[src/rtl/mem_pkg.sv]
// ---------------------------------------------------------------------------
// mem_pkg: shared definitions for the data-memory access path.
//   - RISC-V load/store funct3 encodings
//   - state encoding for the misaligned-access split FSM
//   - helpers deciding whether an access is misaligned and how long its split is
// ---------------------------------------------------------------------------
package mem_pkg;

    localparam logic [2:0] F3_B  = 3'b000;
    localparam logic [2:0] F3_H  = 3'b001;
    localparam logic [2:0] F3_W  = 3'b010;
    localparam logic [2:0] F3_BU = 3'b100;
    localparam logic [2:0] F3_HU = 3'b101;

    typedef enum logic [0:0] {
        StIdle,
        StSplit
    } split_state_e;

    // Halfwords need addr[0]=0, words need addr[1:0]=00. Byte and the
    // reserved size 11 are passed through untouched.
    function automatic logic is_misaligned(input logic [2:0] funct3,
                                           input logic [1:0] addr_lo);
        logic result;
        result = 1'b0;
        case (funct3[1:0])
            2'b01:   result = addr_lo[0];
            2'b10:   result = (addr_lo != 2'b00);
            default: result = 1'b0;
        endcase
        return result;
    endfunction

    // Index of the final byte of a split: 1 for a halfword, 3 for a word.
    function automatic logic [1:0] split_last_idx(input logic [2:0] funct3);
        return (funct3[1:0] == 2'b10) ? 2'd3 : 2'd1;
    endfunction

endpackage

[src/rtl/load_extend.sv]
// ---------------------------------------------------------------------------
// load_extend: combinational sign/zero extension of load data.
//   funct3_i[1:0] selects size (00 byte, 01 halfword, others word as-is);
//   funct3_i[2]=1 selects zero extension.
// Ports:
//   funct3_i  RISC-V load funct3
//   data_i    raw load data, value in the low bytes
//   data_o    extended result
// ---------------------------------------------------------------------------
module load_extend
    import mem_pkg::*;
#(
    parameter int unsigned DATA_WIDTH = 32
) (
    input  logic [2:0]            funct3_i,
    input  logic [DATA_WIDTH-1:0] data_i,
    output logic [DATA_WIDTH-1:0] data_o
);

    logic sign_b;
    logic sign_h;

    always_comb begin
        sign_b = ~funct3_i[2] & data_i[7];
        sign_h = ~funct3_i[2] & data_i[15];
        data_o = data_i;
        case (funct3_i[1:0])
            2'b00:   data_o = {{(DATA_WIDTH-8){sign_b}}, data_i[7:0]};
            2'b01:   data_o = {{(DATA_WIDTH-16){sign_h}}, data_i[15:0]};
            default: data_o = data_i;
        endcase
    end

endmodule

[src/rtl/mem_align_unit.sv]
// ---------------------------------------------------------------------------
// mem_align_unit: MEM-stage alignment front end for the data memory.
//   Aligned accesses pass straight through combinationally. Misaligned
//   halfword/word accesses are split into N sequential byte accesses
//   (N=2 halfword, N=4 word) while the pipeline is stalled; load bytes are
//   gathered into an assembly register and extended on the final cycle.
//   With ALLOW_MISALIGNED=0 a misaligned access is suppressed and flagged.
// Ports:
//   clk, reset             clock, synchronous active-high reset
//   req_valid/req_write    access present / store(1) or load(0)
//   req_funct3/addr/wdata  access description from EX/MEM
//   stall                  hold the upstream pipeline
//   load_data              extended load result to MEM/WB
//   misaligned             suppressed misaligned access
//   mem_wr_en/addr/wdata/funct3  data memory request
//   mem_rd_data            combinational data memory read data
// ---------------------------------------------------------------------------
module mem_align_unit
    import mem_pkg::*;
#(
    parameter int unsigned ADDR_WIDTH       = 32,
    parameter int unsigned DATA_WIDTH       = 32,
    parameter bit          ALLOW_MISALIGNED = 1'b1
) (
    input  logic                  clk,
    input  logic                  reset,
    input  logic                  req_valid,
    input  logic                  req_write,
    input  logic [2:0]            req_funct3,
    input  logic [ADDR_WIDTH-1:0] req_addr,
    input  logic [DATA_WIDTH-1:0] req_wdata,
    output logic                  stall,
    output logic [DATA_WIDTH-1:0] load_data,
    output logic                  misaligned,
    output logic                  mem_wr_en,
    output logic [ADDR_WIDTH-1:0] mem_addr,
    output logic [DATA_WIDTH-1:0] mem_wdata,
    output logic [2:0]            mem_funct3,
    input  logic [DATA_WIDTH-1:0] mem_rd_data
);

    split_state_e          state_q, state_d;
    logic [1:0]            k_q, k_d;
    logic [DATA_WIDTH-1:0] asm_q, asm_d;

    logic                  req_mis;
    logic                  split_go;
    logic [1:0]            last_k;
    logic [1:0]            cur_k;
    logic                  issue;
    logic                  last_byte;
    logic [4:0]            byte_sel;
    logic [4:0]            last_sel;
    logic [7:0]            wbyte;
    logic [DATA_WIDTH-1:0] asm_full;
    logic [DATA_WIDTH-1:0] ext_data;

    // ------------------------------------------------------------------
    // Request decode and current byte selection
    // ------------------------------------------------------------------
    always_comb begin
        req_mis  = req_valid & is_misaligned(req_funct3, req_addr[1:0]);
        last_k   = split_last_idx(req_funct3);
        // Byte 0 of a split is issued from IDLE in the same cycle.
        split_go = ALLOW_MISALIGNED & req_mis & ~reset;

        cur_k = 2'd0;
        issue = 1'b0;
        if (state_q == StSplit) begin
            cur_k = k_q;
            // A dropped req_valid is a flush: nothing more goes to memory.
            issue = req_valid & ~reset;
        end else begin
            cur_k = 2'd0;
            issue = split_go;
        end

        last_byte = (cur_k == last_k);
        byte_sel  = {cur_k, 3'b000};
        last_sel  = {last_k, 3'b000};
        wbyte     = req_wdata[byte_sel +: 8];
    end

    // ------------------------------------------------------------------
    // State register
    // ------------------------------------------------------------------
    always_ff @(posedge clk) begin
        if (reset) begin
            state_q <= StIdle;
            k_q     <= 2'd0;
            asm_q   <= '0;
        end else begin
            state_q <= state_d;
            k_q     <= k_d;
            asm_q   <= asm_d;
        end
    end

    // ------------------------------------------------------------------
    // Next-state logic
    // ------------------------------------------------------------------
    always_comb begin
        state_d = state_q;
        k_d     = k_q;
        asm_d   = asm_q;

        case (state_q)
            StIdle: begin
                if (split_go) begin
                    state_d = StSplit;
                    k_d     = 2'd1;
                end
            end
            StSplit: begin
                if (!req_valid || last_byte) begin
                    state_d = StIdle;
                    k_d     = 2'd0;
                end else begin
                    k_d = k_q + 2'd1;
                end
            end
            default: begin
                state_d = StIdle;
                k_d     = 2'd0;
            end
        endcase

        // The last byte is never stored; it is merged directly from memory.
        if (issue && !req_write && !last_byte) begin
            asm_d[byte_sel +: 8] = mem_rd_data[7:0];
        end
    end

    // ------------------------------------------------------------------
    // Load reassembly and extension
    // ------------------------------------------------------------------
    always_comb begin
        asm_full                = asm_q;
        asm_full[last_sel +: 8] = mem_rd_data[7:0];
    end

    load_extend #(
        .DATA_WIDTH (DATA_WIDTH)
    ) u_load_extend (
        .funct3_i (req_funct3),
        .data_i   (asm_full),
        .data_o   (ext_data)
    );

    // ------------------------------------------------------------------
    // Outputs
    // ------------------------------------------------------------------
    always_comb begin
        mem_addr   = req_addr;
        mem_wdata  = req_wdata;
        mem_funct3 = req_funct3;
        mem_wr_en  = req_valid & req_write & ~reset;
        stall      = 1'b0;
        misaligned = 1'b0;
        load_data  = mem_rd_data;

        if (state_q == StSplit || req_mis) begin
            if (!ALLOW_MISALIGNED) begin
                mem_wr_en  = 1'b0;
                misaligned = ~reset;
                load_data  = '0;
            end else begin
                mem_addr   = req_addr + ADDR_WIDTH'(cur_k);
                mem_funct3 = req_write ? F3_B : F3_BU;
                mem_wdata  = {{(DATA_WIDTH-8){1'b0}}, wbyte};
                mem_wr_en  = issue & req_write;
                stall      = issue & ~last_byte;
                load_data  = ext_data;
            end
        end
    end

endmodule
[config.mk]
export PLATFORM = ihp-sg13g2
export DESIGN_NAME = mem_align_unit
export DESIGN_NICKNAME = d
export VERILOG_FILES = /design/src/rtl/mem_pkg.sv /design/src/rtl/load_extend.sv /design/src/rtl/mem_align_unit.sv
export SDC_FILE = /design/constraint.sdc
export NUM_CORES = 1
export LEC_CHECK = 0
export BUFFER_PORTS_ARGS = -buffer_cell sg13g2_buf_2
export CORE_UTILIZATION = 34
export CTS_BUF_LIST = sg13g2_buf_4 sg13g2_buf_8
export CTS_CLUSTER_DIAMETER = 120
export DETAILED_ROUTE_END_ITERATION = 16
export GPL_ROUTABILITY_DRIVEN = 0
export GPL_TIMING_DRIVEN = 0
export PLACE_DENSITY = 0.68
export SYNTH_ARGS = -nofsm -noshare
export SYNTH_HDL_FRONTEND = slang
export SYNTH_SLANG_ARGS = --single-unit
[constraint.sdc]
create_clock -name clk -period 5 [get_ports clk]
set_input_delay 1 -clock clk [delete_from_list [all_inputs] [get_ports clk]]
set_output_delay 1 -clock clk [all_outputs]
set_load 0.05 [all_outputs]
[ihp-sg13g2_excerpts/config.mk]
# From ihp-sg13g2/config.mk (excerpt)
# A value set with ?= is a default, which the design's own settings replace.
export DONT_USE_CELLS += \
sg13g2_lgcp_1 \
sg13g2_sighold \
sg13g2_slgcp_1 \
sg13g2_dfrbp_2
export IO_PLACER_V ?= Metal2
export IO_PLACER_H ?= Metal3
export MIN_ROUTING_LAYER    ?= Metal2
export MAX_ROUTING_LAYER    ?= Metal5
[ihp-sg13g2_excerpts/tech.lef]
# From ihp-sg13g2/lef/sg13g2_tech.lef (excerpt)
LAYER Metal2
  TYPE ROUTING ;
  DIRECTION VERTICAL ;
  PITCH 0.48 ;
  WIDTH 0.20 ;
END Metal2
LAYER Metal3
  TYPE ROUTING ;
  DIRECTION HORIZONTAL ;
  PITCH 0.42 ;
  WIDTH 0.20 ;
END Metal3
LAYER Metal4
  TYPE ROUTING ;
  DIRECTION VERTICAL ;
  PITCH 0.48 ;
  WIDTH 0.20 ;
END Metal4
LAYER Metal5
  TYPE ROUTING ;
  DIRECTION HORIZONTAL ;
  PITCH 0.42 ;
  WIDTH 0.20 ;
END Metal5
# From ihp-sg13g2/lef/sg13g2_stdcell.lef (excerpt)
SITE CoreSite
  CLASS CORE ;
  SIZE 0.48 BY 3.78 ;
END CoreSite
[ihp-sg13g2_excerpts/setRC.tcl]
# From ihp-sg13g2/setRC.tcl (excerpt)
# kohm/um and pF/um, for estimates until the routed wires are extracted.
set_layer_rc -layer Metal2 -resistance 2.53519E-03 -capacitance 1.69121E-04
set_layer_rc -layer Metal3 -resistance 1.54329E-03 -capacitance 1.82832E-04
set_layer_rc -layer Metal4 -resistance 6.31424E-04 -capacitance 1.66454E-04
set_layer_rc -layer Metal5 -resistance 6.84051E-04 -capacitance 8.57431E-05
set_wire_rc -signal -resistance 2.07259E-03 -capacitance 1.73072E-04
set_wire_rc -clock -resistance 2.48603E-03 -capacitance 1.44812E-04
[ihp-sg13g2_excerpts/cells.lib]
/* An excerpt, not the whole library; the values are those that the flow read. It holds, for a
   selection of cell families, the type with the most instances after synthesis of the first run.
   Some cells of the worst setup path after synthesis of the first run are included. Some of that
   path's arcs have their delay table, with only the index points near the path's slews and loads.
   Everything else is left out. */
/* ihp-sg13g2/lib/sg13g2_stdcell_typ_1p20V_25C.lib */
library (sg13g2_stdcell_typ_1p20V_25C) {
  delay_model : table_lookup;
  capacitive_load_unit (1,pf);
  leakage_power_unit : "1pW";
  time_unit : "1ns";
  voltage_unit : "1V";
  nom_temperature : 25;
  nom_voltage : 1.2;
  operating_conditions (sg13g2_stdcell_typ_1p20V_25C) {
    process : 1;
    temperature : 25;
    voltage : 1.2;
  }
  lu_table_template (TIMING_DELAY_7x7ds1) {
    variable_1 : input_net_transition;
    variable_2 : total_output_net_capacitance;
  }
  cell (sg13g2_a21oi_1) {
    area : 9.072;
    cell_leakage_power : 114.477;
    pin (Y) {
      direction : "output";
      function : "!((A1*A2)+B1)";
    }
    pin (A1) {
      direction : "input";
      capacitance : 0.00301392;
      rise_capacitance : 0.00298592;
      fall_capacitance : 0.00304192;
    }
    pin (A2) {
      direction : "input";
      capacitance : 0.00304949;
      rise_capacitance : 0.00309582;
      fall_capacitance : 0.00300316;
    }
    pin (B1) {
      direction : "input";
      capacitance : 0.00287829;
      rise_capacitance : 0.0029488;
      fall_capacitance : 0.00280779;
    }
  }
  cell (sg13g2_and2_1) {
    area : 9.072;
    cell_leakage_power : 137.61;
    pin (X) {
      direction : "output";
      function : "(A*B)";
    }
    pin (A) {
      direction : "input";
      capacitance : 0.00254256;
      rise_capacitance : 0.00254437;
      fall_capacitance : 0.00254074;
    }
    pin (B) {
      direction : "input";
      capacitance : 0.00253612;
      rise_capacitance : 0.0025895;
      fall_capacitance : 0.00248274;
    }
  }
  cell (sg13g2_and2_2) {
    area : 10.8864;
    pin (X) {
      direction : "output";
      function : "(A*B)";
      timing () {
        related_pin : "B";
        timing_sense : positive_unate;
        timing_type : combinational;
        cell_rise (TIMING_DELAY_7x7ds1) {
          index_1 ("0.0186, 0.0966, 0.174");
          index_2 ("0.001, 0.0468, 0.078");
          values ( \
            "0.0863817, 0.164218, 0.208246", \
            "0.119986, 0.198528, 0.24261", \
            "0.144608, 0.224905, 0.269037" \
          );
        }
      }
    }
    pin (A) {
      direction : "input";
      capacitance : 0.00253864;
      rise_capacitance : 0.00254264;
      fall_capacitance : 0.00253463;
    }
    pin (B) {
      direction : "input";
      capacitance : 0.00255322;
      rise_capacitance : 0.00261141;
      fall_capacitance : 0.00249503;
    }
  }
  cell (sg13g2_dfrbpq_1) {
    area : 48.9888;
    cell_leakage_power : 510.516;
    pin (Q) {
      direction : "output";
      function : "IQ";
    }
    pin (CLK) {
      direction : "input";
      capacitance : 0.00276968;
      rise_capacitance : 0.00296935;
      fall_capacitance : 0.00253673;
    }
    pin (D) {
      direction : "input";
      capacitance : 0.00141962;
      rise_capacitance : 0.00140953;
      fall_capacitance : 0.00142972;
    }
    pin (RESET_B) {
      direction : "input";
      capacitance : 0.00508666;
      rise_capacitance : 0.00509659;
      fall_capacitance : 0.00507838;
    }
    ff (IQ,IQN) {
      clear : "RESET_B'";
      clocked_on : "CLK";
      next_state : "D";
    }
  }
  cell (sg13g2_mux2_1) {
    area : 18.144;
    cell_leakage_power : 246.339;
    pin (X) {
      direction : "output";
      function : "(!S*A0)+(S*A1)";
    }
    pin (A0) {
      direction : "input";
      capacitance : 0.00278055;
      rise_capacitance : 0.00282301;
      fall_capacitance : 0.00273808;
    }
    pin (A1) {
      direction : "input";
      capacitance : 0.00288461;
      rise_capacitance : 0.0029269;
      fall_capacitance : 0.00284232;
    }
    pin (S) {
      direction : "input";
      capacitance : 0.00505031;
      rise_capacitance : 0.00509659;
      fall_capacitance : 0.00500403;
    }
  }
  cell (sg13g2_nand2_1) {
    area : 7.2576;
    cell_leakage_power : 81.2456;
    pin (Y) {
      direction : "output";
      function : "!(A*B)";
    }
    pin (A) {
      direction : "input";
      capacitance : 0.00288593;
      rise_capacitance : 0.00292764;
      fall_capacitance : 0.00284422;
    }
    pin (B) {
      direction : "input";
      capacitance : 0.00297812;
      rise_capacitance : 0.00309603;
      fall_capacitance : 0.0028602;
    }
  }
  cell (sg13g2_nand4_1) {
    area : 10.8864;
    pin (Y) {
      direction : "output";
      function : "!(A*B*C*D)";
      timing () {
        related_pin : "D";
        timing_sense : negative_unate;
        timing_type : combinational;
        cell_fall (TIMING_DELAY_7x7ds1) {
          index_1 ("0.0186, 0.0966");
          index_2 ("0.001, 0.0234");
          values ( \
            "0.0829563, 0.26089", \
            "0.108794, 0.289985" \
          );
        }
      }
    }
    pin (A) {
      direction : "input";
      capacitance : 0.00287103;
      rise_capacitance : 0.00290247;
      fall_capacitance : 0.00283958;
    }
    pin (B) {
      direction : "input";
      capacitance : 0.00301034;
      rise_capacitance : 0.00310698;
      fall_capacitance : 0.00291369;
    }
    pin (C) {
      direction : "input";
      capacitance : 0.00302907;
      rise_capacitance : 0.00313842;
      fall_capacitance : 0.00291972;
    }
    pin (D) {
      direction : "input";
      capacitance : 0.00299934;
      rise_capacitance : 0.00312127;
      fall_capacitance : 0.00287742;
    }
  }
  cell (sg13g2_nor4_2) {
    area : 21.7728;
    pin (Y) {
      direction : "output";
      function : "!(A+B+C+D)";
      timing () {
        related_pin : "B";
        timing_sense : negative_unate;
        timing_type : combinational;
        cell_rise (TIMING_DELAY_7x7ds1) {
          index_1 ("0.0966, 0.174, 0.3294");
          index_2 ("0.001, 0.0468");
          values ( \
            "0.131772, 0.407908", \
            "0.148284, 0.429142", \
            "0.171035, 0.469407" \
          );
        }
      }
    }
    pin (A) {
      direction : "input";
      capacitance : 0.00575888;
      rise_capacitance : 0.00569235;
      fall_capacitance : 0.0058254;
    }
    pin (B) {
      direction : "input";
      capacitance : 0.00571716;
      rise_capacitance : 0.00569981;
      fall_capacitance : 0.0057345;
    }
    pin (C) {
      direction : "input";
      capacitance : 0.00567206;
      rise_capacitance : 0.00570015;
      fall_capacitance : 0.00564397;
    }
    pin (D) {
      direction : "input";
      capacitance : 0.00553397;
      rise_capacitance : 0.00571868;
      fall_capacitance : 0.00534926;
    }
  }
  cell (sg13g2_xnor2_1) {
    area : 14.5152;
    pin (Y) {
      direction : "output";
      function : "!(A^B)";
      timing () {
        related_pin : "B";
        timing_sense : non_unate;
        timing_type : combinational;
        cell_rise (TIMING_DELAY_7x7ds1) {
          index_1 ("0.0186, 0.0966");
          index_2 ("0.039, 0.0648");
          values ( \
            "0.270233, 0.418857", \
            "0.306536, 0.455278" \
          );
        }
      }
    }
    pin (A) {
      direction : "input";
      capacitance : 0.00562179;
      rise_capacitance : 0.00565498;
      fall_capacitance : 0.0055886;
    }
    pin (B) {
      direction : "input";
      capacitance : 0.00508831;
      rise_capacitance : 0.00510961;
      fall_capacitance : 0.00506701;
    }
  }
}
* Yosys cells after proc, flatten, opt, wreduce, memory -nomap -nowiden
Cells that the tools add are included.
** Storage, ports and cells
- Register bits after elaboration :: 35
- Memories kept :: 0
- Bits of input ports :: 103
- Latch bits :: 0
- Bits in writable memories :: 0
- Memory bits (read-only) :: 0
** Cells by class
- $lt $le $gt $ge :: 0
- Equality and inequality tests :: 4
- Add/subtract/negate cells :: 4
- Divide/modulo/power cells :: 0
- Reduce and logical (&&, ||, !) cells :: 9
- $mul :: 0
- Mux-type cells :: 20
- Shift-type cells :: 5
- Bitwise logic cells :: 13
** Operator list (count)
- 32-bit 2-to-1 mux :: 3
- 32-bit bitwise mux :: 2
- 32-bit one-hot mux with 2 select lines :: 1
- 8-bit by 7-bit variable shift with 32-bit output, first input constant :: 2
- 8-bit by 7-bit indexed part select with 32-bit output :: 2
- 32-bit by 2-bit adder with 32-bit output :: 1
- 32-bit by 6-bit indexed part select with 8-bit output :: 1
- 5-bit negator with 7-bit output :: 2
- 1-bit bitwise AND :: 9
- 2-bit 2-to-1 mux :: 4
- 3-bit 2-to-1 mux :: 2
- 1-bit 2-to-1 mux :: 5
- 1-bit inverter :: 4
- 1-bit one-hot mux with 2 select lines :: 2
- 2-bit one-hot mux with 2 select lines :: 1
- 1-bit zero test :: 3
- 2-bit by 1-bit adder with 2-bit output, second input constant :: 1
- 2-bit by 1-bit equality test with 1-bit output, second input constant :: 1
- 2-bit equality test :: 1
- 2-bit equality test, second input constant :: 1
- 1-bit logical AND :: 2
- 2-bit zero test :: 1
- 1-bit logical OR :: 2
- 2-bit != test, second input constant :: 1
- 2-bit nonzero test :: 1

* Longest topological paths before layout
Gate-level depths: netlist of the first run.
- Depth after elaboration :: 8
- Depth in mapped cells :: 8

* Hierarchy
A second synthesis of the first run with hierarchy kept.
** Second synthesis, totals
- Cell total of the unflattened synthesis :: 449
- Area, all modules :: 6369.7 um2
** Modules (own cells, without submodules)
- mem_align_unit :: sequential area each 1714.6 um2, times used 1, area an instance 5696.6 um2, cells each 393
- load_extend :: sequential area each 0.0 um2, times used 1, area an instance 673.1 um2, cells each 56

* Worst setup path before layout of the first run
OpenSTA, ideal clock, no wires.
- Kind :: input-to-output
- From :: in req_addr[5]
- To :: out mem_addr[26]
- Stages :: 7
- Path slack :: 1.786 ns
- Required time :: 4.000 ns
- Arrival time :: 2.214 ns
- Path through :: and2_2 -> buf_8 -> nand4_1 -> nor4_2 -> buf_8 -> nand4_1 -> xnor2_1
** On the way
- Cells in the longest elaborated chain, start to end :: 2
** RTL lines
- start: declaration :: RTL line mem_align_unit.sv:30 : input logic [ADDR_WIDTH-1:0] req_addr,
- 32-bit by 2-bit adder with 32-bit output :: RTL line mem_align_unit.sv:168 : mem_addr = req_addr + ADDR_WIDTH'(cur_k);
- 32-bit 2-to-1 mux :: RTL line mem_align_unit.sv:162 : if (state_q == StSplit || req_mis) begin
- end: declaration :: RTL line mem_align_unit.sv:36 : output logic [ADDR_WIDTH-1:0] mem_addr,
No other way between the ends.

* Worst setup path after layout of the first run
- From :: in req_funct3[1]
- To :: out load_data[15]
** On the way
- Cells in the longest elaborated chain, start to end :: 8
- Elaborated cells between the ends (all ways) :: 14
- Those cells by class :: add/sub (1); eq/ne (2); shift (2); mux (5); bitwise (2); reduce/logical (2)
** RTL lines
- start: declaration :: RTL line mem_align_unit.sv:29 : input logic [2:0] req_funct3,
- 2-bit equality test :: RTL line mem_pkg.sv:26, mem_pkg.sv:36
- 2-bit 2-to-1 mux :: RTL line mem_pkg.sv:36 : return (funct3[1:0] == 2'b10) ? 2'd3 : 2'd1;
- 5-bit negator with 7-bit output :: RTL line mem_align_unit.sv:139 : asm_full[last_sel +: 8] = mem_rd_data[7:0];
- 8-bit by 7-bit indexed part select with 32-bit output / 8-bit by 7-bit variable shift with 32-bit output (equally long branches) :: RTL line mem_align_unit.sv:139
- 32-bit bitwise mux :: RTL line mem_align_unit.sv:139
- 1-bit bitwise AND :: RTL line load_extend.sv:24 : sign_b = ~funct3_i[2] & data_i[7];
- 32-bit one-hot mux with 2 select lines :: RTL line load_extend.sv:27 : case (funct3_i[1:0])
- 32-bit 2-to-1 mux * :: RTL line mem_align_unit.sv:162
- end: declaration :: RTL line mem_align_unit.sv:33 : output logic [DATA_WIDTH-1:0] load_data,
Every way passes the cells marked *; elsewhere a longest branch is shown, timed or not.

* Use of the excerpt's cells after synthesis of the first run
** Cells by type
- nand2_1 :: count 67, total area 486.3 um2
- a21oi_1 :: count 64, total area 580.6 um2
- mux2_1 :: count 39, total area 707.6 um2
- and2_1 :: count 38, total area 344.7 um2
- dfrbpq_1 :: count 35, total area 1714.6 um2
- xnor2_1 :: count 25, total area 362.9 um2
- nand4_1 :: count 7, total area 76.2 um2
- nor4_2 :: count 2, total area 43.5 um2
- and2_2 :: count 1, total area 10.9 um2
- other types (23) :: count 178, total area 1748.5 um2
- all cells :: count 456, total area 6075.8 um2

* Cell delays on the worst setup path before layout of the first run
OpenSTA, ideal clock, no wires.
** Launch
- Kind :: input-to-output
- Arrival at the input port :: 1.0000 ns
** Arcs
- and2_2 :: arc B -> X, transitions rise -> rise, slew at the input 0.0000 ns, fanout 1, load capacitance 0.0087 pF, arc delay 0.0914 ns, arrival at the output 1.0914 ns
- buf_8 :: arc A -> X, transitions rise -> rise, slew at the input 0.0364 ns, fanout 5, load capacitance 0.0154 pF, arc delay 0.0701 ns, arrival at the output 1.1616 ns
- nand4_1 :: arc D -> Y, transitions rise -> fall, slew at the input 0.0221 ns, fanout 3, load capacitance 0.0171 pF, arc delay 0.2124 ns, arrival at the output 1.3740 ns
- nor4_2 :: arc B -> Y, transitions fall -> rise, slew at the input 0.2215 ns, fanout 2, load capacitance 0.0113 pF, arc delay 0.2194 ns, arrival at the output 1.5933 ns
- buf_8 :: arc A -> X, transitions rise -> rise, slew at the input 0.1677 ns, fanout 10, load capacitance 0.0331 pF, arc delay 0.1294 ns, arrival at the output 1.7227 ns
- nand4_1 :: arc D -> Y, transitions rise -> fall, slew at the input 0.0366 ns, fanout 1, load capacitance 0.0051 pF, arc delay 0.1214 ns, arrival at the output 1.8440 ns
- xnor2_1 :: arc B -> Y, transitions fall -> rise, slew at the input 0.0962 ns, fanout 1, load capacitance 0.0500 pF, arc delay 0.3698 ns, arrival at the output 2.2138 ns
** At the end point
- Arrival time :: 2.2138 ns
- Required time :: 4.0000 ns
- Path slack :: 1.7862 ns

==> results of run 1 <==
cells in the mapped netlist, drive strengths merged:
master	instances
or2	2
nor3	4
a21o	1
nor4	2
dfrbpq	35
and3	6
a22oi	16
mux2	39
nand2b	14
tiehi	1
and2	39
nor2	18
buf	47
a21oi	64
nand2	67
xor2	9
tielo	1
nand3	14
nand4	7
xnor2	25
nor2b	7
inv	5
nand3b	1
and4	5
o21ai	27
worst max-delay path, cell delays in order:
cell      delay, ps
buf_4            70
buf_1           180
nand2b_1        170
o21ai_1         210
a21o_1          170
buf_4           150
buf_8           100
buf_1           220
mux2_1          220
buf_2           140
metal layers:
layer   vias up  part of all wire (%)
Metal1     2071                     -
Metal2     1792                    48
Metal3       87                    50
Metal4        2                   2.2
Metal5        -                 0.010
registers in the layout, summed over array words and instances, names as in the netlist:
| register | count |
|---|---|
| asm_q | 32 |
| state_q | 1 |
| k_q | 2 |
report_power, final:
| group | internal (µW) | switching (µW) |
|---|---|---|
| combinational | 101 | 195 |
| clock | 68.9 | 70.2 |
| sequential | 382 | 1.33 |
| total | 552 | 266 |
cells by family (layout without fill, tap and decap cells):
kind of cell / after synthesis / in the layout / share of synthesized area, %
buffers and inverters: 52 / 283 / 8.03
multiplexers: 39 / 39 / 11.6
flip-flops: 35 / 35 / 28.2
other: 2 / 36 / 0.239
XOR/XNOR: 34 / 34 / 8.12
AO/OA/AOI/OAI: 108 / 108 / 16.7
AND/OR/NAND/NOR: 186 / 186 / 27.1
final timing paths:
check             slack [ps]                      to                    from  cells after the start
hold / removal           300  asm_q[16]$_SDFFE_PP0P_  asm_q[16]$_SDFFE_PP0P_                      2
setup reg to reg        3650   asm_q[5]$_SDFFE_PP0P_     k_q[0]$_SDFFE_PP0P_                      7
setup / recovery        1380           load_data[15]           req_funct3[1]                     10
hold reg to reg          300  asm_q[16]$_SDFFE_PP0P_  asm_q[16]$_SDFFE_PP0P_                      2
area by class of cell:
cell class              count  area, µm²
multi-input cells         367       3860
inverters                   5       27.2
clock buffers               9        131
repair buffers            217       1920
plain buffers              47        461
tie cells                  36        261
flip-flops and latches     35       1710
clock inverters             5       27.2
fillers                  1036       8680
per-stage QoR:
stage | hold slack, ps | cell area (µm²)
finish | 300 | 8400
global route | 318 | 8400
CTS | 299 | 8400
detailed placement | 287 | 8250
global placement | 283 | 8070
floorplan | 274 | 6320
==> results by group, run 1 <==
Status
  – Outcome: complete, no violations

Global routing
  – GR Overflow Total: 0
  – Number of global-route vias before repair: ~4k
  – GRT Util Overall: under 10%
  – Metal4 usage: 0.0800%
  – First-pass GRT wire length: 28,800 µm
  – Initial antenna violation count: 0
  – Grt peak-use layer: Metal2
  – Metal3 Usage GRT: 15.5%
  – Routing usage on Metal2: 21.0%
  – Largest net degree at the start of global routing: 9

Layout
  – Most frequent cells in the layout: 202 x buf_2, 67 x nand2_1, 64 x a21oi_1, 53 x buf_1, 39 x mux2_1
  – Number of diodes: 0
  – NumNets Final: 821
  – Commonest non-fill, non-tap cell in the layout: buf_2
  – Post-layout util: 49.2%
  – Area grow syn2layout: 38.3%
  – Final std cells w/o fill: 721
  – Proportion of layout cells with a drive suffix above 1: 31.5%

Power
  – Total chip power: 819 µW
  – Pwr/cell area: 97.4 nW/µm²
  – Leakage power: 0.591 µW
  – Maximum vdd drop: between 1 and 1.5 mV

Place
  – Port bufs: 192
  – Post-DP HPWL: 17,000 µm
  – Place WS: 1370 ps
  – Cells after DPL: 707

Drt
  – Vias: 3,952
  – Routed wire per std cell: 27.3 µm
  – Final WL: 19,700 µm
  – Avg Vias per Cell: 5.48
  – DR pass1 iterations: 4
  – Drc violations: 0
  – Metal4 routed WL: 431 µm
  – DRT antenna net count: 0
  – Metal2 Wirelength: 9440 µm
  – Starting DRT DRC Count: 176
  – Routed wl Metal3: 9810 µm

Floorplanning
  – Num ports: ~210
  – Core Area: 17,100 µm²
  – Die Wd: between 150 and 200 µm
  – Tapcells: 0
  – Die Footprint: 28,500 µm²
  – # rows: 34
  – Die Span Y: 169 µm
  – Starting Density: a little over a third

STA
  – Max-Slew Margin vs Limit: 87.9%
  – Clock skew after layout: 3.46 ps
  – RSZ-0062 raised after global routing: false
  – Max-fanout violation count: 0
  – Final Setup Violations: 0
  – Fin crit share: ~72%
  – Max Fclk: 0.276 GHz
  – Fin crit period: 3620 ps
  – Worst setup margin: approximately 1400 ps
  – Setup TNS: 0 ps
  – Slew Limit Fails: 0
  – Worst-Margin Slew: 303 ps
  – Final Hold Viols: 0

Clock tree
  – Root Buffer: buf_4
  – Resize count post-CTS: 0
  – Clock slew at reported path FFs: around 40 ps
  – Bufs on Longest Clock Path: 2
  – CTS Buf Count: 9
  – H-tree levels: 3
  – Post-CTS Repair Setup Buffers: 0
  – CTS Hold Bufs: 0
  – Sink Count: 35
  – Clock Latency Late Sink: 230 ps
  – CTS tree: built

Worst setup path
  – CP startpoint kind: primary input
  – Critical Path AT: about 2600 ps
  – Worst-path fanout max: 8
  – Crit path required time: 4000 ps
  – Crit. End Element: primary output
  – CP Class: primary input to primary output

Yosys
  – Synth area leader: dfrbpq_1
  – Synth Register Bits: 35
  – Post-Syn Area: 6080 µm²
  – Mapped Avg Cell Area: 13.3 µm²
  – Sequential fraction of the synthesis area: 28.2%
  – YS warnings: 1
  – Top-area cell type share of the netlist area: 28.2%
  – Library cells used by synthesis: 32
  – Post-Syn Instances: roughly 460
  – Area contributors post-synth: dfrbpq_1 28%, mux2_1 12%, a21oi_1 9.6%, nand2_1 8.0%, xnor2_1 6.0%

Hold path
  – Worst Hold Class: flop to flop

Run
  – Max-cap check violation count: 0
No activity file was read; power rests on OpenSTA's default activity.
==> run 2: changes to the inputs <==
ABC_AREA = 1   (was default)
PLACE_DENSITY = 0.69   (was 0.68)
clock period = 3.55 ns   (was 5 ns; I/O delays follow)
==> results by group, run 2 <==
Global routing
  – Initial antenna violation count: 0 (unchanged)
  – Number of global-route vias before repair: 4,125 (+1.3%)
  – First-pass GRT wire length: 28,300 µm (-1.7%)
  – GR Overflow Total: 0 (unchanged)
  – GRT Util Overall: 9.40% (+0.39 points)
  – Largest net degree at the start of global routing: 9 (unchanged)

Layout
  – NumNets Final: 873 (+6.3%)
  – Max reg flops: 32 (unchanged)
  – Most frequent cells in the layout: 195 x buf_2, 80 x inv_1, 72 x buf_1, 72 x o21ai_1, 67 x nand2_1
  – Biggest register: asm_q
  – Final instance area: 8120 µm² (-3.3%)
  – Area of the multi-input gates: 3170 µm² (-18%)
  – Area grow syn2layout: 42.8%
  – # fillers: 1,056 (+1.9%)
  – Register Area: 1710 µm² (unchanged)
  – Proportion of layout cells with a drive suffix above 1: 28.5% (-3.0 points)
  – Number of diodes: 0 (unchanged)
  – Commonest non-fill, non-tap cell in the layout: buf_2
  – Largest regs: asm_q x32, k_q x2, state_q x1
  – Final std cells w/o fill: 773 (+7.2%)

Drt
  – Routed wire per std cell: 25.3 µm (-7.3%)
  – DRT antenna net count: 0 (unchanged)
  – Avg Vias per Cell: 5.55 (+1.3%)
  – DR pass1 iterations: 5 (+1)
  – Vias: 4,292 (+8.6%)
  – Routed wl Metal3: 7520 µm (-23%)
  – Metal4 routed WL: 1010 µm (+130%)
  – Drc violations: 0 (unchanged)
  – Metal2 Wirelength: 11,000 µm (+17%)
  – Starting DRT DRC Count: 244 (+39%)
  – Final WL: 19,600 µm (-0.59%)

STA
  – Slew Limit Fails: 0 (unchanged)
  – Max-Slew Margin vs Limit: 87.5% (-0.36 points)
  – Worst-Margin Slew: 312 ps (+9.13 ps)
  – Final Hold Viols: 0 (unchanged)
  – Fin crit period: 3290 ps
  – Clock skew after layout: 6.00 ps (+2.54 ps)
  – Fin crit share: 92.6%
  – Max Fclk: 0.304 GHz
  – Final Setup Violations: 0 (unchanged)
  – Max-fanout violation count: 0 (unchanged)

Power
  – Sw Share: 33.8% (+1.3 points)
  – Combinational share of power: 35.6% (-0.6 points)
  – NetSw: 386 µW (+45%)
  – Seq pwr share: 47.3% (+0.5 points)
  – Maximum vdd drop: 2.13 mV (+45%)
  – Int Power: 757 µW (+37%)
  – Total chip power: 1140 µW (+40%)
  – Leakage power: 0.524 µW (-11%)
  – Clk pwr share: 17.1% (about the same)
  – Pwr/cell area: 141 nW/µm² (+45%)

Clock tree
  – Root Buffer: buf_4
  – Bufs on Longest Clock Path: 2 (unchanged)
  – CTS tree: built
  – Sink Count: 35 (unchanged)
  – Clock Latency Late Sink: 230 ps (about the same)
  – CTS Buf Count: 9 (unchanged)
  – H-tree levels: 3 (unchanged)
  – Clock slew at reported path FFs: 40 ps (about the same)

Worst setup path
  – Crit path required time: 2840 ps (-1160 ps)
  – Slowest stage cell, crit path: dfrbpq_1
  – Worst path bufs/invs: 6 (unchanged)
  – Crit-path cells: buf_16 -> buf_2 -> nand2_2 -> buf_8 -> buf_2 -> nand2_1 -> a21oi_2 -> nor3_2 -> nand4_1 -> nor3_2 -> nand4_1 -> nor3_2 -> nand4_1 -> buf_4 -> nor3_2 -> nand3_1 -> nand2_1 -> buf_4
  – Critical Path AT: 2580 ps (-40 ps)
  – Crit. End Element: primary output
  – CP Class: flop to primary output
  – Slowest stage delay, CP: 210 ps (about the same)
  – Worst-path fanout max: 8 (unchanged)
  – CP startpoint kind: flop
  – Cell family with most CP delay: simple AND/OR/NAND/NOR gates
  – Most used cell, CP: nor3_2

Yosys
  – Area contributors post-synth: dfrbpq_1 30%, o21ai_1 11%, a21oi_1 11%, nand2_1 8.5%, inv_1 7.2%
  – Top post-synthesis cells by count: 75 x inv_1, 72 x o21ai_1, 67 x nand2_1
  – Ys flop type: dfrbpq_1
  – Sequential fraction of the synthesis area: 30.1% (+1.9 points)
  – Post-Syn Area: 5690 µm² (-6.4%)
  – Synth Register Bits: 35 (unchanged)
  – Post-Syn Instances: 495 (+8.6%)
  – Synth area leader: dfrbpq_1
  – Mapped Avg Cell Area: 11.5 µm² (-14%)
  – Library cells used by synthesis: 28 (-13%)
  – Count leader, synth: inv_1
  – YS warnings: 1 (unchanged)
  – Top-area cell type share of the netlist area: 30.1% (+1.9 points)

Run
  – Max-cap check violation count: 0 (unchanged)

Floorplanning
  – # rows: 33 (-2.9%)
  – Num ports: 205 (unchanged)
  – Die Span Y: 164 µm (-2.6%)
  – Die Wd: 164 µm (-2.6%)
  – Tapcells: 0 (unchanged)
  – Starting Density: 35.4% (-0.11 points)
  – Core Area: 16,000 µm² (-6.1%)
  – Die Footprint: 27,000 µm² (-5.1%)

Hold path
  – Worst Hold Class: flop to flop

Place
  – Port bufs: 194 (+1.0%)
  – Post-DP HPWL: 16,800 µm (-1.4%)
  – Area after DPL: 7910 µm² (-4.1%)
  – Cells after DPL: 752 (+6.4%)

Status
  – Outcome: complete, no violations
[run 2: cell types whose count changed after synthesis, sizes merged, moves of 6 or more]
cell,before,now
nor3,4,10
a22oi,16,1
nor2b,7,21
nor2,18,36
o21ai,27,72
nand2b,14,2
and2,39,2
inv,5,75
a221oi,0,16
xnor2,25,11
mux2,39,0
[run 2: per-layer routing]
layer / vias up / track usage (%) / share of wire [%]
Metal5: - / 0 / 0
Metal3: 174 / 13.3 / 38
Metal4: 0 / 0.119 / 5.1
Metal1: 2160 / - / -
Metal2: 1958 / 25.6 / 56
[run 2: worst register-to-register path, stage by stage (launching register included)]
cell and delay [ps]:
dfrbpq_1 200, buf_16 90, buf_2 110, nand2_2 80, a21oi_1 50, o21ai_1 60
nand3_1 90, inv_1 60, nand2_1 100, a21oi_1 160, nand2_1 270, buf_1 140
buf_1 150, o21ai_1 120, a21oi_1 50
[run 2: what timing repair did]
action                                  CTS  global route
hold buffers                              0             0
pin swaps                                 3             7
endpoints found under the setup margin    9            10
gates cloned                              0             0
setup buffers                             3             4
resized for setup                         0             3
[run 2: worst paths after layout]
path | start | end | slack (ps) | cells after the start
max reg2reg | state_q$_SDFF_PP0_ | asm_q[14]$_SDFFE_PP0P_ | 1710 | 14
min reg2reg | asm_q[29]$_SDFFE_PP0P_ | asm_q[29]$_SDFFE_PP0P_ | 290 | 2
max | state_q$_SDFF_PP0_ | mem_addr[30] | 260 | 18
min | asm_q[29]$_SDFFE_PP0P_ | asm_q[29]$_SDFFE_PP0P_ | 290 | 2
[run 2: kinds of logic after synthesis]
kind of cell,count (synthesis),synth area share (%)
AND/OR/NAND/NOR,167,24.6
AO/OA/AOI/OAI,156,26.5
buffers and inverters,117,13.9
flip-flops,35,30.1
XOR/XNOR,18,4.59
other,2,0.255
[run 2: final cells by class]
cell class,count,area share [%]
Tie cell,36,3.22
Multi-Input combinational cell,341,39.0
Clock buffer,9,1.61
Inverter,75,5.03
Sequential cell,35,21.1
Buffer,42,4.71
Clock inverter,5,0.335
Timing Repair Buffer,230,25.0
[run 2: power by group through the flow]
stage	clock (µW)	combinational (µW)	sequential [µW]
final	195	408	541
after detailed placement	0	407	548
after global placement	0	392	547
after floorplan	0	255	547
after CTS	200	408	541
after global routing	215	434	541
[run 2: per-stage QoR]
| stage | TNS, ps | util [%] | setup slack, ps | hold WS [ps] |
|---|---|---|---|---|
| after floorplan | 0 | - | 301 | 266 |
| after global placement | 0 | 48.0 | 86.1 | 276 |
| after global routing | -16.0 | 50.6 | -10.8 | 307 |
| final | 0 | 50.6 | 263 | 293 |
| after detailed placement | -24.5 | 49.3 | -19.1 | 279 |
| after CTS | 0 | 50.4 | 59.3 | 291 |
==> run 3: changes to the inputs <==
REMOVE_ABC_BUFFERS = 1   (was default)
==> results by group, run 3 (synthesis results as in run 2) <==
Clock tree
  – H-tree levels: 3 (unchanged)
  – Bufs on Longest Clock Path: 2 (unchanged)
  – Clock Latency Late Sink: 230 ps (about the same)
  – Clock slew at reported path FFs: 40 ps (about the same)
  – Root Buffer: buf_4
  – CTS Buf Count: 9 (unchanged)
  – CTS Hold Bufs: 0 (unchanged)
  – CTS tree: built
  – Sink Count: 35 (unchanged)

Power
  – Leakage power: 0.530 µW (+1.1%)
  – Total chip power: 1140 µW (-0.40%)
  – Pwr/cell area: 142 nW/µm² (+0.73%)
  – Maximum vdd drop: 4.58 mV (+120%)

Floorplanning
  – Die Footprint: 27,000 µm² (unchanged)
  – Tapcells: 0 (unchanged)
  – Num ports: 205 (unchanged)
  – # rows: 33 (unchanged)
  – Die Wd: 164 µm (unchanged)
  – Core Area: 16,000 µm² (unchanged)
  – Starting Density: 35.4% (unchanged)
  – Die Span Y: 164 µm (unchanged)

Global routing
  – Initial antenna violation count: 0 (unchanged)
  – GRT Util Overall: 9.05% (-0.35 points)
  – First-pass GRT wire length: 27,600 µm (-2.4%)
  – Number of global-route vias before repair: 4,061 (-1.6%)
  – Largest net degree at the start of global routing: 9 (unchanged)
  – GR Overflow Total: 0 (unchanged)

STA
  – Final Setup Violations: 0 (unchanged)
  – Slew Limit Fails: 0 (unchanged)
  – Clock skew after layout: 4.85 ps (-1.15 ps)
  – Max-fanout violation count: 0 (unchanged)
  – Final Hold Viols: 0 (unchanged)
  – Worst-Margin Slew: 368 ps (+55.1 ps)
  – Fin crit period: 3320 ps (+30.7 ps)
  – Fin crit share: 93.5% (+0.86 points)
  – Setup TNS: 0 ps (unchanged)
  – Max-Slew Margin vs Limit: 85.3% (-2.2 points)
  – Max Fclk: 0.301 GHz (-0.92%)

Worst setup path
  – CP startpoint kind: primary input
  – Crit path from: req_funct3[1]
  – CP Class: primary input to primary output
  – Crit Reg-Reg Startpoint: k_q[0]$_SDFFE_PP0P_
  – Crit path required time: 2840 ps (about the same)
  – Critical Path AT: 2610 ps (+30 ps)
  – Crit. End Element: primary output
  – Worst-path fanout max: 8 (unchanged)

Hold path
  – Worst Hold Class: flop to flop
  – Hold path startpoint: asm_q[9]$_SDFFE_PP0P_

Drt
  – DR pass1 iterations: 4 (-1)
  – Avg Vias per Cell: 5.28 (-4.9%)
  – Routed wire per std cell: 24.5 µm (-3.2%)
  – Metal2 Wirelength: 11,300 µm (+2.4%)
  – Final WL: 18,700 µm (-4.3%)
  – Drc violations: 0 (unchanged)
  – Metal4 routed WL: 420 µm (-58%)
  – Starting DRT DRC Count: 198 (-19%)
  – Vias: 4,034 (-6.0%)
  – Routed wl Metal3: 7000 µm (-6.9%)
  – DRT antenna net count: 0 (unchanged)

Layout
  – Proportion of layout cells with a drive suffix above 1: 30.5% (+2.0 points)
  – Commonest non-fill, non-tap cell in the layout: buf_2
  – Number of diodes: 0 (unchanged)
  – Max reg flops: 32 (unchanged)
  – Largest regs: asm_q x32, k_q x2, state_q x1
  – Final instance area: 8030 µm² (-1.1%)
  – Register Area: 1710 µm² (unchanged)
  – Area of the multi-input gates: 3170 µm² (unchanged)
  – Biggest register: asm_q
  – NumNets Final: 864 (-1.0%)
  – # fillers: 1,046 (-0.95%)
  – Most frequent cells in the layout: 208 x buf_2, 80 x inv_1, 72 x o21ai_1, 67 x nand2_1, 66 x a21oi_1
  – Final std cells w/o fill: 764 (-1.2%)
  – Area grow syn2layout: 41.2%

Status
  – Outcome: complete, no violations

Place
  – Post-DP HPWL: 16,000 µm (-4.5%)
  – Area after DPL: 7750 µm² (-2.0%)
  – Port bufs: 203 (+4.6%)
  – Cells after DPL: 739 (-1.7%)

Run
  – Max-cap check violation count: 0 (unchanged)
-- run 3: changes by cell type in the layout (fill, tap and decap cells not counted) --
cell / previous run / this run
buf_8: 2 / 0
buf_2: 195 / 208
buf_16: 1 / 0
buf_1: 72 / 50
buf_4: 11 / 14
-- run 3: path summary, 6_finish.rpt --
path,end,slack (ps),cells after the start
worst max register to register,asm_q[3]$_SDFFE_PP0P_,1680,14
worst min register to register,asm_q[9]$_SDFFE_PP0P_,290,2
worst min-delay path,asm_q[9]$_SDFFE_PP0P_,290,2
worst max-delay path,load_data[26],230,16
-- run 3: worst max-delay path, cell delays in order --
cell,delay (ps)
buf_2,80
buf_1,170
inv_1,140
o21ai_1,130
nand4_1,110
inv_1,90
nor2_1,50
buf_1,140
buf_1,150
buf_2,130
inv_1,70
buf_1,160
buf_1,180
nor2_1,60
a21oi_1,80
buf_2,160
-- run 3: area by class of cell --
class | instances | share of cell area (%)
Inverter | 75 | 5.08
Multi-Input combinational cell | 341 | 39.4
Clock inverter | 5 | 0.339
Clock buffer | 9 | 1.63
Sequential cell | 35 | 21.3
Tie cell | 36 | 3.25
Timing Repair Buffer | 263 | 28.9
-- run 3: repair_timing --
action                     CTS  global route
resized for setup            1            11
setup buffers                5             6
pin swaps                    3             7
setup endpoints to repair   11            25
-- run 3: per-layer routing --
layer | GRT usage (%) | vias up | part of all wire, %
Metal1 | - | 2148 | -
Metal5 | 0 | - | 0
Metal2 | 24.7 | 1803 | 60
Metal3 | 12.6 | 83 | 37
Metal4 | 0.305 | 0 | 2.2
-- run 3: report_power, final --
group	internal, µW	total (µW)	switching [µW]
Sequential	540	542	1.90
Clock	97.0	196	98.9
Combinational	120	401	281
-- run 3: through the flow --
step	hold slack (ps)	setup WS (ps)	util (%)
after floorplan	268	-517	-
after global placement	277	-1420	46.1
after detailed placement	280	-263	48.3
after CTS	292	5.75	49.6
after global routing	301	-15.7	50.1
final	290	232	50.1
